### src/rtl/vpg_mode_sequencer.sv
// vpg_mode_sequencer: upstream control stage for the VPG PLL reconfiguration FSM.
// Synchronizes and debounces the board mode switches, sequences a mode change
// (hold VPG in reset, one-cycle reconfig request, wait for unlock/relock),
// and releases the video timing generator once the PLL lock has been stable.
// Optional build macro MODE_SEQ_RETRY_EN: retry a lock timeout up to MAX_RETRIES
// times before declaring a lock failure.
module vpg_mode_sequencer #(
    parameter int SYNC_STAGES     = 2,
    parameter int DEBOUNCE_CYCLES = 1024,
    parameter int HOLD_CYCLES     = 16,
    parameter int UNLOCK_TIMEOUT  = 256,
    parameter int LOCK_STABLE     = 1024,
    parameter int LOCK_TIMEOUT    = 65536,
    parameter int MAX_RETRIES     = 3
) (
    input  logic       clk,
    input  logic       reset_n,
    input  logic       clk_en,
    input  logic [2:0] mode_sel,
    input  logic       pll_locked,
    output logic [2:0] timing_mode,
    output logic       timing_mode_change,
    output logic       vpg_reset_n,
    output logic       busy,
    output logic       lock_error
);

    function automatic int max_of(input int a, input int b);
        return (a > b) ? a : b;
    endfunction

    localparam int MAX_PARAM = max_of(max_of(max_of(DEBOUNCE_CYCLES, HOLD_CYCLES),
                                             max_of(UNLOCK_TIMEOUT, LOCK_STABLE)),
                                      max_of(LOCK_TIMEOUT, MAX_RETRIES));
    localparam int CW = $clog2(MAX_PARAM) + 1;

    // The debounce accepts on the enabled cycle whose increment would bring
    // db_cnt to DEBOUNCE_CYCLES-1, i.e. after DEBOUNCE_CYCLES stable cycles.
    localparam int DB_LAST_I = (DEBOUNCE_CYCLES > 1) ? DEBOUNCE_CYCLES - 2 : 0;
    localparam logic [CW-1:0] DB_LAST      = CW'(DB_LAST_I);
    localparam logic [CW-1:0] HOLD_LAST    = CW'(HOLD_CYCLES - 1);
    localparam logic [CW-1:0] UNLOCK_LAST  = CW'(UNLOCK_TIMEOUT - 1);
    localparam logic [CW-1:0] STABLE_LAST  = CW'(LOCK_STABLE - 1);
    localparam logic [CW-1:0] TIMEOUT_LAST = CW'(LOCK_TIMEOUT - 1);

    typedef enum logic [2:0] {
        IDLE,
        HOLD,
        REQ,
        WAIT_UNLOCK,
        WAIT_LOCK,
        ERROR
    } state_t;

    function automatic logic [CW-1:0] sat_inc(input logic [CW-1:0] v);
        return (&v) ? v : v + 1'b1;
    endfunction

    logic [2:0]    mode_pipe [SYNC_STAGES];
    logic          locked_pipe [SYNC_STAGES];
    logic [2:0]    mode_sync;
    logic          locked_sync;
    logic [2:0]    mode_prev;
    logic [2:0]    accepted_mode;
    logic [CW-1:0] db_cnt;
    logic          db_accept;
    logic          pending;
    state_t        state;
    logic [CW-1:0] cnt;
    logic [CW-1:0] stable_cnt;

`ifdef MODE_SEQ_RETRY_EN
    localparam int RW = (MAX_RETRIES > 0) ? $clog2(MAX_RETRIES + 1) : 1;
    localparam logic [RW-1:0] RETRY_LAST = RW'(MAX_RETRIES);
    logic [RW-1:0] retry_cnt;
`endif

    assign mode_sync   = mode_pipe[SYNC_STAGES-1];
    assign locked_sync = locked_pipe[SYNC_STAGES-1];

    // Free-running synchronizer chains for the asynchronous switch and lock inputs
    always_ff @(posedge clk or negedge reset_n) begin
        if (!reset_n) begin
            for (int i = 0; i < SYNC_STAGES; i++) begin
                mode_pipe[i]   <= 3'd0;
                locked_pipe[i] <= 1'b0;
            end
        end else begin
            mode_pipe[0]   <= mode_sel;
            locked_pipe[0] <= pll_locked;
            for (int i = 1; i < SYNC_STAGES; i++) begin
                mode_pipe[i]   <= mode_pipe[i-1];
                locked_pipe[i] <= locked_pipe[i-1];
            end
        end
    end

    assign db_accept = (mode_sync == mode_prev) && (mode_sync != accepted_mode) &&
                       (db_cnt == DB_LAST);

    // Debounce: a new mode must hold steady for the full window before it is accepted
    always_ff @(posedge clk or negedge reset_n) begin
        if (!reset_n) begin
            mode_prev     <= 3'd0;
            accepted_mode <= 3'd0;
            db_cnt        <= '0;
        end else if (clk_en) begin
            mode_prev <= mode_sync;
            if ((mode_sync != mode_prev) || (mode_sync == accepted_mode)) begin
                db_cnt <= '0;
            end else if (db_cnt == DB_LAST) begin
                accepted_mode <= mode_sync;
                db_cnt        <= '0;
            end else begin
                db_cnt <= sat_inc(db_cnt);
            end
        end
    end

    // Sequencer FSM: applies pending modes and walks the PLL retune handshake
    always_ff @(posedge clk or negedge reset_n) begin
        if (!reset_n) begin
            state              <= IDLE;
            timing_mode        <= 3'd0;
            timing_mode_change <= 1'b0;
            vpg_reset_n        <= 1'b0;
            busy               <= 1'b1;
            lock_error         <= 1'b0;
            pending            <= 1'b1;
            cnt                <= '0;
            stable_cnt         <= '0;
`ifdef MODE_SEQ_RETRY_EN
            retry_cnt          <= '0;
`endif
        end else if (clk_en) begin
            timing_mode_change <= 1'b0;
            if (db_accept) begin
                pending <= 1'b1;
            end
            case (state)
                IDLE, ERROR: begin
                    if (pending) begin
                        timing_mode <= accepted_mode;
                        pending     <= db_accept;
                        lock_error  <= 1'b0;
                        vpg_reset_n <= 1'b0;
                        busy        <= 1'b1;
                        cnt         <= '0;
                        state       <= HOLD;
`ifdef MODE_SEQ_RETRY_EN
                        retry_cnt   <= '0;
`endif
                    end else if (state == IDLE) begin
                        busy <= db_accept;
                    end
                end
                HOLD: begin
                    if (cnt == HOLD_LAST) begin
                        cnt                <= '0;
                        timing_mode_change <= 1'b1;
                        state              <= REQ;
                    end else begin
                        cnt <= sat_inc(cnt);
                    end
                end
                REQ: begin
                    cnt   <= '0;
                    state <= WAIT_UNLOCK;
                end
                WAIT_UNLOCK: begin
                    if (!locked_sync || (cnt == UNLOCK_LAST)) begin
                        cnt        <= '0;
                        stable_cnt <= '0;
                        state      <= WAIT_LOCK;
                    end else begin
                        cnt <= sat_inc(cnt);
                    end
                end
                WAIT_LOCK: begin
                    if (locked_sync && (stable_cnt == STABLE_LAST)) begin
                        vpg_reset_n <= 1'b1;
                        busy        <= pending | db_accept;
                        cnt         <= '0;
                        stable_cnt  <= '0;
                        state       <= IDLE;
                    end else if (cnt == TIMEOUT_LAST) begin
                        cnt        <= '0;
                        stable_cnt <= '0;
`ifdef MODE_SEQ_RETRY_EN
                        if (retry_cnt == RETRY_LAST) begin
                            lock_error <= 1'b1;
                            state      <= ERROR;
                        end else begin
                            retry_cnt <= retry_cnt + 1'b1;
                            state     <= HOLD;
                        end
`else
                        lock_error <= 1'b1;
                        state      <= ERROR;
`endif
                    end else begin
                        cnt        <= sat_inc(cnt);
                        stable_cnt <= locked_sync ? sat_inc(stable_cnt) : '0;
                    end
                end
                default: begin
                    state <= IDLE;
                end
            endcase
        end
    end

endmodule

### config.mk
export PLATFORM = asap7
export DESIGN_NAME = vpg_mode_sequencer
export DESIGN_NICKNAME = d
export VERILOG_FILES = /design/src/rtl/vpg_mode_sequencer.sv
export SDC_FILE = /design/constraint.sdc
export NUM_CORES = 1
export LEC_CHECK = 0
export BUFFER_PORTS_ARGS = -buffer_cell BUFx2_ASAP7_75t_R
export CAP_MARGIN = 30
export CORE_AREA = 1.5 1.5 15.6 15.8
export CORNER = BC
export DETAILED_ROUTE_END_ITERATION = 10
export DIE_AREA = 0 0 17.1 17.3
export PLACE_DENSITY = 0.62
export REMOVE_ABC_BUFFERS = 1
export SLEW_MARGIN = 30
export SYNTH_ARGS = -nofsm -noshare
export SYNTH_HDL_FRONTEND = slang
export SYNTH_SLANG_ARGS = --single-unit
export TNS_END_PERCENT = 10
### constraint.sdc
# times in ps, capacitances in fF
create_clock -name clk -period 300 [get_ports clk]
set_input_delay 60 -clock clk [delete_from_list [all_inputs] [get_ports clk]]
set_output_delay 60 -clock clk [all_outputs]
set_load 1 [all_outputs]
==> results.json, run 1 <==
{
  "status": "finished clean",
  "place_congestion": 0.6001,
  "slowest_delay_ps": 51,
  "initial_core_util": 0.3439,
  "r2r_end": "stable_cnt[7]$_DFFE_PN0P_",
  "overflow": 0,
  "final_max_slew_viol_count": 0,
  "power.density_nw_per_um2": 12800,
  "post-route-period-util": 0.8822,
  "dieArea_um2": 295.8,
  "die-height_um": 17.30,
  "cts-resized-gates": 0,
  "die_w_um": 17.10,
  "dr.first_iter.drc_count": 155,
  "crit_path_end_kind": "flip-flop",
  "synth-main-ff-cell": "DFFASRHQNx1",
  "cts-root-buf": "BUFx4",
  "p_leak_nw": 37.56,
  "wirelength_mm": 1.217,
  "drive_above_1_share": 0.2675,
  "synth.most_common_cell": "DFFASRHQNx1",
  "clock.fmax_mhz": 3779,
  "rr_worst_depth": 6,
  "worst_ep_arrival_time_ps": 310,
  "period_minus_slack_ps": 264.7,
  "cts_tree": "done",
  "yosys_warnings": 1,
  "cp_data_required_time_ps": 345,
  "combPwrFrac": 0.344,
  "setup_slack_ps": 35.35,
  "synth_commonest_cells": "DFFASRHQNx1 (76), INVx1 (65), AND3x1 (29)",
  "vias": 4709,
  "coreArea_um2": 197.1,
  "synth_top_area_frac": 0.4250,
  "switching_share": 0.3863,
  "synth.area.top_cells": "DFFASRHQNx1 (43%), INVx1 (4.2%), AND3x1 (3.7%)",
  "p_int_mw": 0.5931,
  "worstHoldPathType": "in -> reg",
  "netlist_instances": 481,
  "post-route-util": 0.3831,
  "p_clk_frac": 0.257,
  "pre_cts_ws_ps": 40.26,
  "htreeDepth": 3,
  "drc": 0,
  "crit_start": "stable_cnt[3]$_DFFE_PN0P_",
  "fin_skew_ps": 3.008,
  "grt_max_degree": 35,
  "hold_violations": 0,
  "rows": 52,
  "hold_buffers": 0,
  "relSlewSlack": 0.6661,
  "final_antenna_net_count": 0,
  "setup_tns_ps": 0,
  "post-cts-setup-buffers": 0,
  "rrSetupSlack_ps": 35,
  "tightest_slew_ps": 106.8,
  "antenna_cells": 0,
  "synthArstFlopShare": 1.000,
  "maxCapViolCount": 0,
  "area_growth_pct": 11.42,
  "avgSynthCellArea_um2": 0.1409,
  "critPathKind": "reg -> reg",
  "yosysTopAreaCell": "DFFASRHQNx1",
  "clock_path_buffers": 2,
  "cp-start-kind": "flip-flop",
  "min_path_cells": 1,
  "clock_latency_ps": 48,
  "grt_first_pass_wirelength_mm": 2.032,
  "grt_pass1_vias": 4300,
  "numCtsBuffers": 9,
  "finalNetCount": 576,
  "vias_per_cell": 6.966,
  "grt_setup_unrepaired": "false",
  "synth-seq-area-share": 0.4250,
  "crit_chain": "OR5x1 -> OR2x2 -> OR4x1 -> NOR3x2 -> NOR2x2 -> AO21x2",
  "setup_violations": 0,
  "routedWlPerCell_um": 1.800,
  "ios": 14,
  "drtPass1Iterations": 4,
  "path_max_fanout": 19,
  "worst_path_max_delay_cell": "DFFASRHQNx1",
  "hold_end": "mode_pipe[5]$_DFF_PN0_",
  "syn_area_um2": 67.78,
  "vdd_drop_max_mv": 3.217,
  "r2r-start": "stable_cnt[3]$_DFFE_PN0P_",
  "io_buffers": 13,
  "netSwitchingPower_mw": 0.3733,
  "ys_types": 41,
  "cts.clk_slew.worst_paths_ps": 17,
  "synth_seq_cells": 76,
  "share_seq_of_total_power": 0.398,
  "track_usage": 0.05080,
  "cts_sinks": 76,
  "hpwlAfterDp_um": 879.5,
  "min_from": "mode_sel[2]"
}
==> state kept, by name, indices dropped and copies added, names as in the netlist <==
signal,count
cnt,17
timing_mode_change,1
locked_sync,1
mode_pipe,3
timing_mode,3
vpg_reset_n,1
mode_prev,3
state,3
accepted_mode,3
locked_pipe,1
pending,1
lock_error,1
stable_cnt,17
busy,1
db_cnt,17
mode_sync,3
==> critical path, delay by kind of cell, from the launching register on <==
kind	cells	cell delay [ps]
AOI/OAI and AO/OA	1	28
DFF	1	51
and+or+nand+nor	5	173
==> layer usage <==
layer	GRT usage	wire length (um)
M2	0.1144	480
M3	0.1044	628
M4	0.01596	85
M5	0.01165	22
M6	0	0
M7	0	0
==> through the flow <==
| step | hold slack (ps) | power, mW | std cells | cell area [um^2] |
|---|---|---|---|---|
| 5_1_grt | 5.567 | 1.003 | 676 | 75.52 |
| 3_3_place_gp | 31.06 | 0.7199 | 662 | 73.96 |
| 6_report | 8.996 | 0.9663 | 676 | 75.52 |
| 4_1_cts | 8.236 | 0.9706 | 676 | 75.52 |
| 3_5_place_dp | 31.18 | 0.7237 | 662 | 73.96 |
| 2_1_floorplan | 30.83 | 0.6572 | 537 | 69.28 |
==> cells in the final DEF, fill, tap and decap left out, drive strengths merged, types with 12 or more instances in the layout <==
master / instances
OR3: 32
AND4: 17
OR4: 17
AOI21: 19
BUF: 34
AO21: 35
TIEHI: 76
OR2: 21
NOR2: 19
INV: 66
AND2: 25
NAND2: 18
AND3: 29
XNOR2: 12
DFFASRHQN: 76
OA21: 20
==> power by group through the flow <==
stage	clock network (mW)	logic (mW)	registers, mW
2_1_floorplan	0	0.266	0.391
3_3_place_gp	0	0.329	0.391
5_1_grt	0.264	0.351	0.388
3_5_place_dp	0	0.332	0.391
4_1_cts	0.253	0.333	0.384
6_report	0.249	0.333	0.385
==> worst max-delay path by stage <==
| stage | endpoint | slack, ps | cells after the start |
|---|---|---|---|
| finish | stable_cnt[7]$_DFFE_PN0P_ | 35 | 6 |
| global route | stable_cnt[11]$_DFFE_PN0P_ | 31 | 6 |
| CTS | stable_cnt[14]$_DFFE_PN0P_ | 38 | 6 |
| detailed placement | stable_cnt[14]$_DFFE_PN0P_ | 40 | 6 |
| global placement | stable_cnt[14]$_DFFE_PN0P_ | 45 | 6 |
| floorplan | stable_cnt[14]$_DFFE_PN0P_ | 36 | 6 |
==> area by class of cell <==
| cell class | count | area, um^2 |
|---|---|---|
| Fill cell | 914 | 121.6 |
| Sequential cell | 76 | 28.81 |
| Inverter | 65 | 2.843 |
| Clock inverter | 1 | 0.08748 |
| Tap cell | 104 | 3.033 |
| Timing Repair Buffer | 21 | 1.648 |
| Tie cell | 76 | 3.324 |
| Multi-Input combinational cell | 320 | 34.31 |
| Clock buffer | 13 | 1.473 |
==> kinds of logic (layout without fill, tap and decap cells) <==
| family | count (synthesis) | after routing | share of synthesized area |
|---|---|---|---|
| XOR/XNOR | 16 | 16 | 0.03786 |
| buffers and inverters | 84 | 100 | 0.06819 |
| flip-flops | 76 | 76 | 0.4250 |
| AND/OR/NAND/NOR | 190 | 190 | 0.2727 |
| AO/OA/AOI/OAI | 114 | 114 | 0.1955 |
| other | 1 | 76 | 0.0006453 |
Note: power is estimated with default switching activity, not from simulation.
==> run 2, diff against run 1 <==
ABC_AREA = 1   (was not set)
CORE_AREA = 1.5 1.5 16.2 16.4   (was 1.5 1.5 15.6 15.8)
DIE_AREA = 0 0 17.7 17.9   (was 0 0 17.1 17.3)
HOLD_SLACK_MARGIN = 3.0   (was not set)
==> results.json, run 2 <==
{
  "cts_sinks": 76,
  "clock.fmax_mhz": 3810,
  "area_growth_pct": 12.12,
  "fin_skew_ps": 4.271,
  "slowest_delay_ps": 62,
  "initial_core_util": 0.3448,
  "clock_latency_ps": 50,
  "synth_seq_cells": 76,
  "routedWlPerCell_um": 1.593,
  "ios": 14,
  "yosysTopAreaCell": "DFFASRHQNx1",
  "cp-start-kind": "flip-flop",
  "pre_cts_ws_ps": 43.52,
  "htreeDepth": 3,
  "cts-root-buf": "BUFx4",
  "syn_area_um2": 73.83,
  "netSwitchingPower_mw": 0.4991,
  "tightest_slew_ps": 148.6,
  "switching_share": 0.4580,
  "fill_cells": 1036,
  "m2_length_um": 508,
  "worst_ep_arrival_time_ps": 299,
  "synth_compound_area_frac": 0.1337,
  "netlist_instances": 562,
  "power.density_nw_per_um2": 13160,
  "post-cts-setup-buffers": 0,
  "final_common_cell": "NAND2x1",
  "hold_buffers": 0,
  "p_clk_frac": 0.234,
  "wl_m4_um": 69,
  "worst_path_max_delay_cell": "DFFASRHQNx1",
  "p_leak_nw": 40.64,
  "path_max_fanout": 8,
  "synthArstFlopShare": 1.000,
  "worstHoldPathType": "in -> reg",
  "drc": 0,
  "share_seq_of_total_power": 0.359,
  "rows": 54,
  "ys_types": 28,
  "critPathKind": "reg -> reg",
  "setup_violations": 0,
  "synth-main-ff-cell": "DFFASRHQNx1",
  "cts.clk_slew.worst_paths_ps": 21,
  "period_minus_slack_ps": 262.5,
  "final_cell_mix": "NAND2x1 (99), NOR2x1 (94), INVx1 (81)",
  "numCtsBuffers": 9,
  "vias_per_cell": 6.022,
  "drtPass1Iterations": 3,
  "synth_xor_area_frac": 0.06299,
  "place_congestion": 0.5450,
  "coreArea_um2": 214.2,
  "final_antenna_net_count": 0,
  "dieArea_um2": 316.8,
  "synth.most_common_cell": "NAND2x1",
  "antenna_cells": 0,
  "track_usage": 0.04897,
  "vdd_drop_max_mv": 4.478,
  "grt_setup_unrepaired": "false",
  "post-route-period-util": 0.8748,
  "crit_path_end_kind": "flip-flop",
  "total_power_mw": 1.090,
  "cts-resized-gates": 0,
  "grt_max_degree": 41,
  "finalNetCount": 666,
  "setup_slack_ps": 37.55,
  "status": "finished clean",
  "die_w_um": 17.70,
  "grt_first_pass_wirelength_mm": 2.088,
  "maxCapViolCount": 0,
  "relSlewSlack": 0.5358,
  "yosys_warnings": 1,
  "cp_data_required_time_ps": 337,
  "synth_commonest_cells": "NAND2x1 (99), NOR2x1 (94), INVx1 (81)",
  "cts_tree": "done",
  "synth_top_area_frac": 0.3902,
  "crit_chain": "INVx3 -> OAI21x1 -> NOR2x1 -> AOI21x1 -> NAND2x2 -> NOR2x1 -> INVx2 -> NOR2x1 -> XOR2x2 -> NOR2x1",
  "synth-seq-area-share": 0.3902,
  "final_max_slew_viol_count": 0,
  "clock_path_buffers": 2,
  "route.m3.wl_um": 631,
  "yosys.area_share.simple": 0.3491,
  "synth.area.top_cells": "DFFASRHQNx1 (39%), NAND2x1 (12%), NOR2x1 (11%)",
  "hold_violations": 0,
  "drive_above_1_share": 0.1852,
  "wirelength_mm": 1.230,
  "p_int_mw": 0.5905,
  "cpMostUsedCell": "NOR2x1",
  "yosys.area_share.adder": 0,
  "overflow": 0,
  "vias": 4649,
  "reg_top3": "cnt: 17 flops, db_cnt: 17 flops, stable_cnt: 17 flops",
  "hpwlAfterDp_um": 912.5,
  "combPwrFrac": 0.407,
  "die-height_um": 17.90,
  "dr.first_iter.drc_count": 81,
  "avgSynthCellArea_um2": 0.1314,
  "setup_tns_ps": 0,
  "grt_pass1_vias": 4507,
  "synth_comb_area_leader": "simple AND/OR/NAND/NOR gates",
  "io_buffers": 13
}
-- run 2: routing by layer --
metal | global-route usage | share of wire
M2 | 0.1118 | 0.41
M3 | 0.1000 | 0.51
M7 | 0 | 0
M4 | 0.01359 | 0.056
M5 | 0.01265 | 0.017
M6 | 0 | 0
-- run 2: layout make-up --
| type | instances | area, um^2 | share of cell area |
|---|---|---|---|
| clock buffer | 10 | 1.094 | 0.01321 |
| sequential | 76 | 28.81 | 0.3480 |
| clock inverter | 6 | 0.5540 | 0.006693 |
| timing repair buffer | 21 | 1.823 | 0.02201 |
| multi-input combinational | 391 | 40.30 | 0.4868 |
| tie | 76 | 3.324 | 0.04016 |
| tap | 108 | 3.149 | 0.03804 |
| inverter | 84 | 3.732 | 0.04509 |
-- run 2: through the flow --
| stage | instance area, um^2 | utilization | std cells | hold WS [ps] |
|---|---|---|---|---|
| finish | 82.79 | 0.3866 | 772 | 7.217 |
| global route | 82.79 | 0.3866 | 772 | 3.436 |
| CTS | 82.79 | 0.3866 | 772 | 5.494 |
| detailed placement | 81.14 | 0.3789 | 756 | 31.50 |
| global placement | 81.14 | 0.3789 | 756 | 31.02 |
| floorplan | 76.17 | - | 627 | 30.83 |
-- run 2: worst paths after layout --
kind | cells after the start | start | to | slack, ps
setup / recovery | 10 | state[2]$_DFFE_PN0P_ | cnt[5]$_DFFE_PN0P_ | 38
hold / removal | 1 | mode_sel[0] | mode_pipe[3]$_DFF_PN0_ | 7
setup reg to reg | 10 | state[2]$_DFFE_PN0P_ | cnt[5]$_DFFE_PN0P_ | 38
hold reg to reg | 1 | locked_pipe[1]$_DFF_PN0_ | locked_sync$_DFF_PN0_ | 30
max in group asynchronous | 2 | reset_n | cnt[11]$_DFFE_PN0P_ | 198
min in group asynchronous | 1 | reset_n | db_cnt[5]$_DFFE_PN0P_ | 29
-- run 2: critical path: cells and delay by family, from the launching register on --
family / cells / cell delay, ps
simple gates: 5 / 95
compound gates: 2 / 33
xor+xnor: 1 / 27
flops: 1 / 62
buf+inv: 2 / 29
-- run 2: kinds of logic after synthesis --
family / after synthesis
xor gates and xnor gates: 29
buffers and inverters: 94
other: 1
and+or+nand+nor: 270
DFF: 76
AOI/OAI and AO/OA: 92
-- run 2: power groups by stage --
stage               registers (mW)  clock network [mW]  logic, mW
floorplan                    0.392                   0      0.384
global placement             0.399                   0      0.439
detailed placement           0.400                   0      0.445
CTS                          0.392               0.259      0.446
global route                 0.396               0.269      0.466
finish                       0.391               0.255      0.444
==> run 3, diff against run 2 <==
BUFFER_PORTS_ARGS = -buffer_cell BUFx4_ASAP7_75t_R   (was -buffer_cell BUFx2_ASAP7_75t_R)
PLACE_DENSITY = 0.64   (was 0.62)
clock period = 240 ps   (was 300 ps; I/O delays follow)
==> results.json, run 3 (same netlist as run 2, synthesis figures left out) <==
{
  "cp-start-kind": "flip-flop",
  "die-height_um": 17.90,
  "initial_core_util": 0.3448,
  "vias": 4652,
  "grt_setup_unrepaired": "true",
  "p_leak_nw": 43.64,
  "cts_sinks": 76,
  "finalNetCount": 689,
  "clock.fmax_mhz": 4284,
  "vdd_drop_max_mv": 4.127,
  "dieArea_um2": 316.8,
  "reg_top3": "cnt: 17 flops, db_cnt: 17 flops, stable_cnt: 17 flops",
  "cts.clk_slew.worst_paths_ps": 21,
  "hold_violations": 0,
  "grt_first_pass_wirelength_mm": 1.975,
  "crit_path_end_kind": "flip-flop",
  "final_max_slew_viol_count": 0,
  "cts_tree": "done",
  "relSlewSlack": 0.6816,
  "rr_worst_depth": 10,
  "critPathKind": "reg -> reg",
  "worstHoldPathType": "in -> async",
  "htreeDepth": 3,
  "hpwlAfterDp_um": 878.3,
  "drtPass1Iterations": 3,
  "power.density_nw_per_um2": 16770,
  "tightest_slew_ps": 101.9,
  "post-cts-setup-buffers": 0,
  "cts-root-buf": "BUFx4",
  "clock_latency_ps": 49,
  "r2r-start": "state[0]$_DFFE_PN0P_",
  "r2r_end": "cnt[5]$_DFFE_PN0P_",
  "maxCapViolCount": 0,
  "worst_ep_arrival_time_ps": 269,
  "path_max_fanout": 5,
  "post-route-period-util": 0.9726,
  "setup_violations": 0,
  "grt_max_degree": 45,
  "drc": 0,
  "rrSetupSlack_ps": 7,
  "area_growth_pct": 15.70,
  "placed_cell_area_um2": 83.24,
  "period_minus_slack_ps": 233.4,
  "rows": 54,
  "numCtsBuffers": 9,
  "dr.first_iter.drc_count": 77,
  "ios": 14,
  "track_usage": 0.04695,
  "overflow": 0,
  "grt_pass1_vias": 4246,
  "cp_data_required_time_ps": 275,
  "final_cell_mix": "NAND2x1 (99), NOR2x1 (93), INVx1 (81)",
  "fill_cells": 1117,
  "final_common_cell": "NAND2x1",
  "routedWlPerCell_um": 1.475,
  "status": "finished clean",
  "die_w_um": 17.70,
  "wirelength_mm": 1.173,
  "clock_path_buffers": 2,
  "coreArea_um2": 214.2,
  "vias_per_cell": 5.852,
  "post-route-util": 0.3989,
  "io_buffers": 13,
  "antenna_cells": 0,
  "fin_skew_ps": 3.468,
  "final_antenna_net_count": 0,
  "design_area_um2": 85.42,
  "drive_above_1_share": 0.2140,
  "place_congestion": 0.5161
}
-- run 3: metrics by stage --
step | TNS, ps | setup slack (ps) | instances | power [mW] | hold slack [ps]
6_report | 0 | 6.570 | 795 | 1.433 | 8.813
4_1_cts | 0 | 3.697 | 795 | 1.440 | 6.650
2_1_floorplan | -615.4 | -57.92 | 627 | 0.9695 | 22.21
5_1_grt | -7.812 | -3.402 | 795 | 1.490 | 6.109
3_3_place_gp | 0 | 10.90 | 775 | 1.125 | 30.95
3_5_place_dp | 0 | 8.335 | 775 | 1.127 | 31.42
-- run 3: worst max-delay path by stage --
stage / startpoint / endpoint / slack (ps) / cells past startpoint
floorplan: db_cnt[1]$_DFFE_PN0P_ / db_cnt[13]$_DFFE_PN0P_ / -58 / 8
global placement: cnt[6]$_DFFE_PN0P_ / cnt[11]$_DFFE_PN0P_ / 11 / 10
detailed placement: cnt[6]$_DFFE_PN0P_ / cnt[11]$_DFFE_PN0P_ / 8 / 10
CTS: cnt[6]$_DFFE_PN0P_ / cnt[11]$_DFFE_PN0P_ / 4 / 10
global route: state[0]$_DFFE_PN0P_ / cnt[5]$_DFFE_PN0P_ / -3 / 10
finish: state[0]$_DFFE_PN0P_ / cnt[5]$_DFFE_PN0P_ / 7 / 10
-- run 3: layer usage --
layer | routed length (um) | vias up | global-route usage
M1 | - | 1901 | -
M2 | 512 | 2599 | 0.1125
M3 | 578 | 130 | 0.09176
M4 | 63 | 22 | 0.01262
M5 | 18 | 0 | 0.01214
M6 | 0 | 0 | 0
M7 | 0 | - | 0
-- run 3: cell type report --
| class | count | area [um^2] | area share |
|---|---|---|---|
| inverter | 84 | 3.732 | 0.04369 |
| tap | 108 | 3.149 | 0.03687 |
| sequential | 76 | 28.81 | 0.3373 |
| multi-input combinational | 391 | 40.36 | 0.4724 |
| tie | 76 | 3.324 | 0.03891 |
| clock buffer | 9 | 0.9185 | 0.01075 |
| timing repair buffer | 44 | 4.214 | 0.04933 |
| clock inverter | 7 | 0.9185 | 0.01075 |
-- run 3: power by group --
group / total [mW] / leakage (nW) / switching (mW) / internal [mW]
logic: 0.649 / 34.2 / 0.385 / 0.264
clock network: 0.315 / 1.24 / 0.202 / 0.113
registers: 0.468 / 8.20 / 0.0585 / 0.410
total: 1.43 / 43.6 / 0.646 / 0.787
-- run 3: repair_timing --
action / in CTS / in global routing
endpoints found under the setup margin: 0 / 18
resized for setup: 0 / 1
endpoints found under the hold margin: 4 / 0
hold buffers: 4 / 0
-- run 3: worst max-delay path, cell delays in order, from the launching register on --
cell,delay [ps]
DFFASRHQNx1,58
INVx2,19
NOR2x1,11
NOR2x1,16
AOI21x1,15
NAND2x2,18
NOR2x1,20
INVx2,11
NOR2x1,18
XOR2x2,25
NOR2x1,7
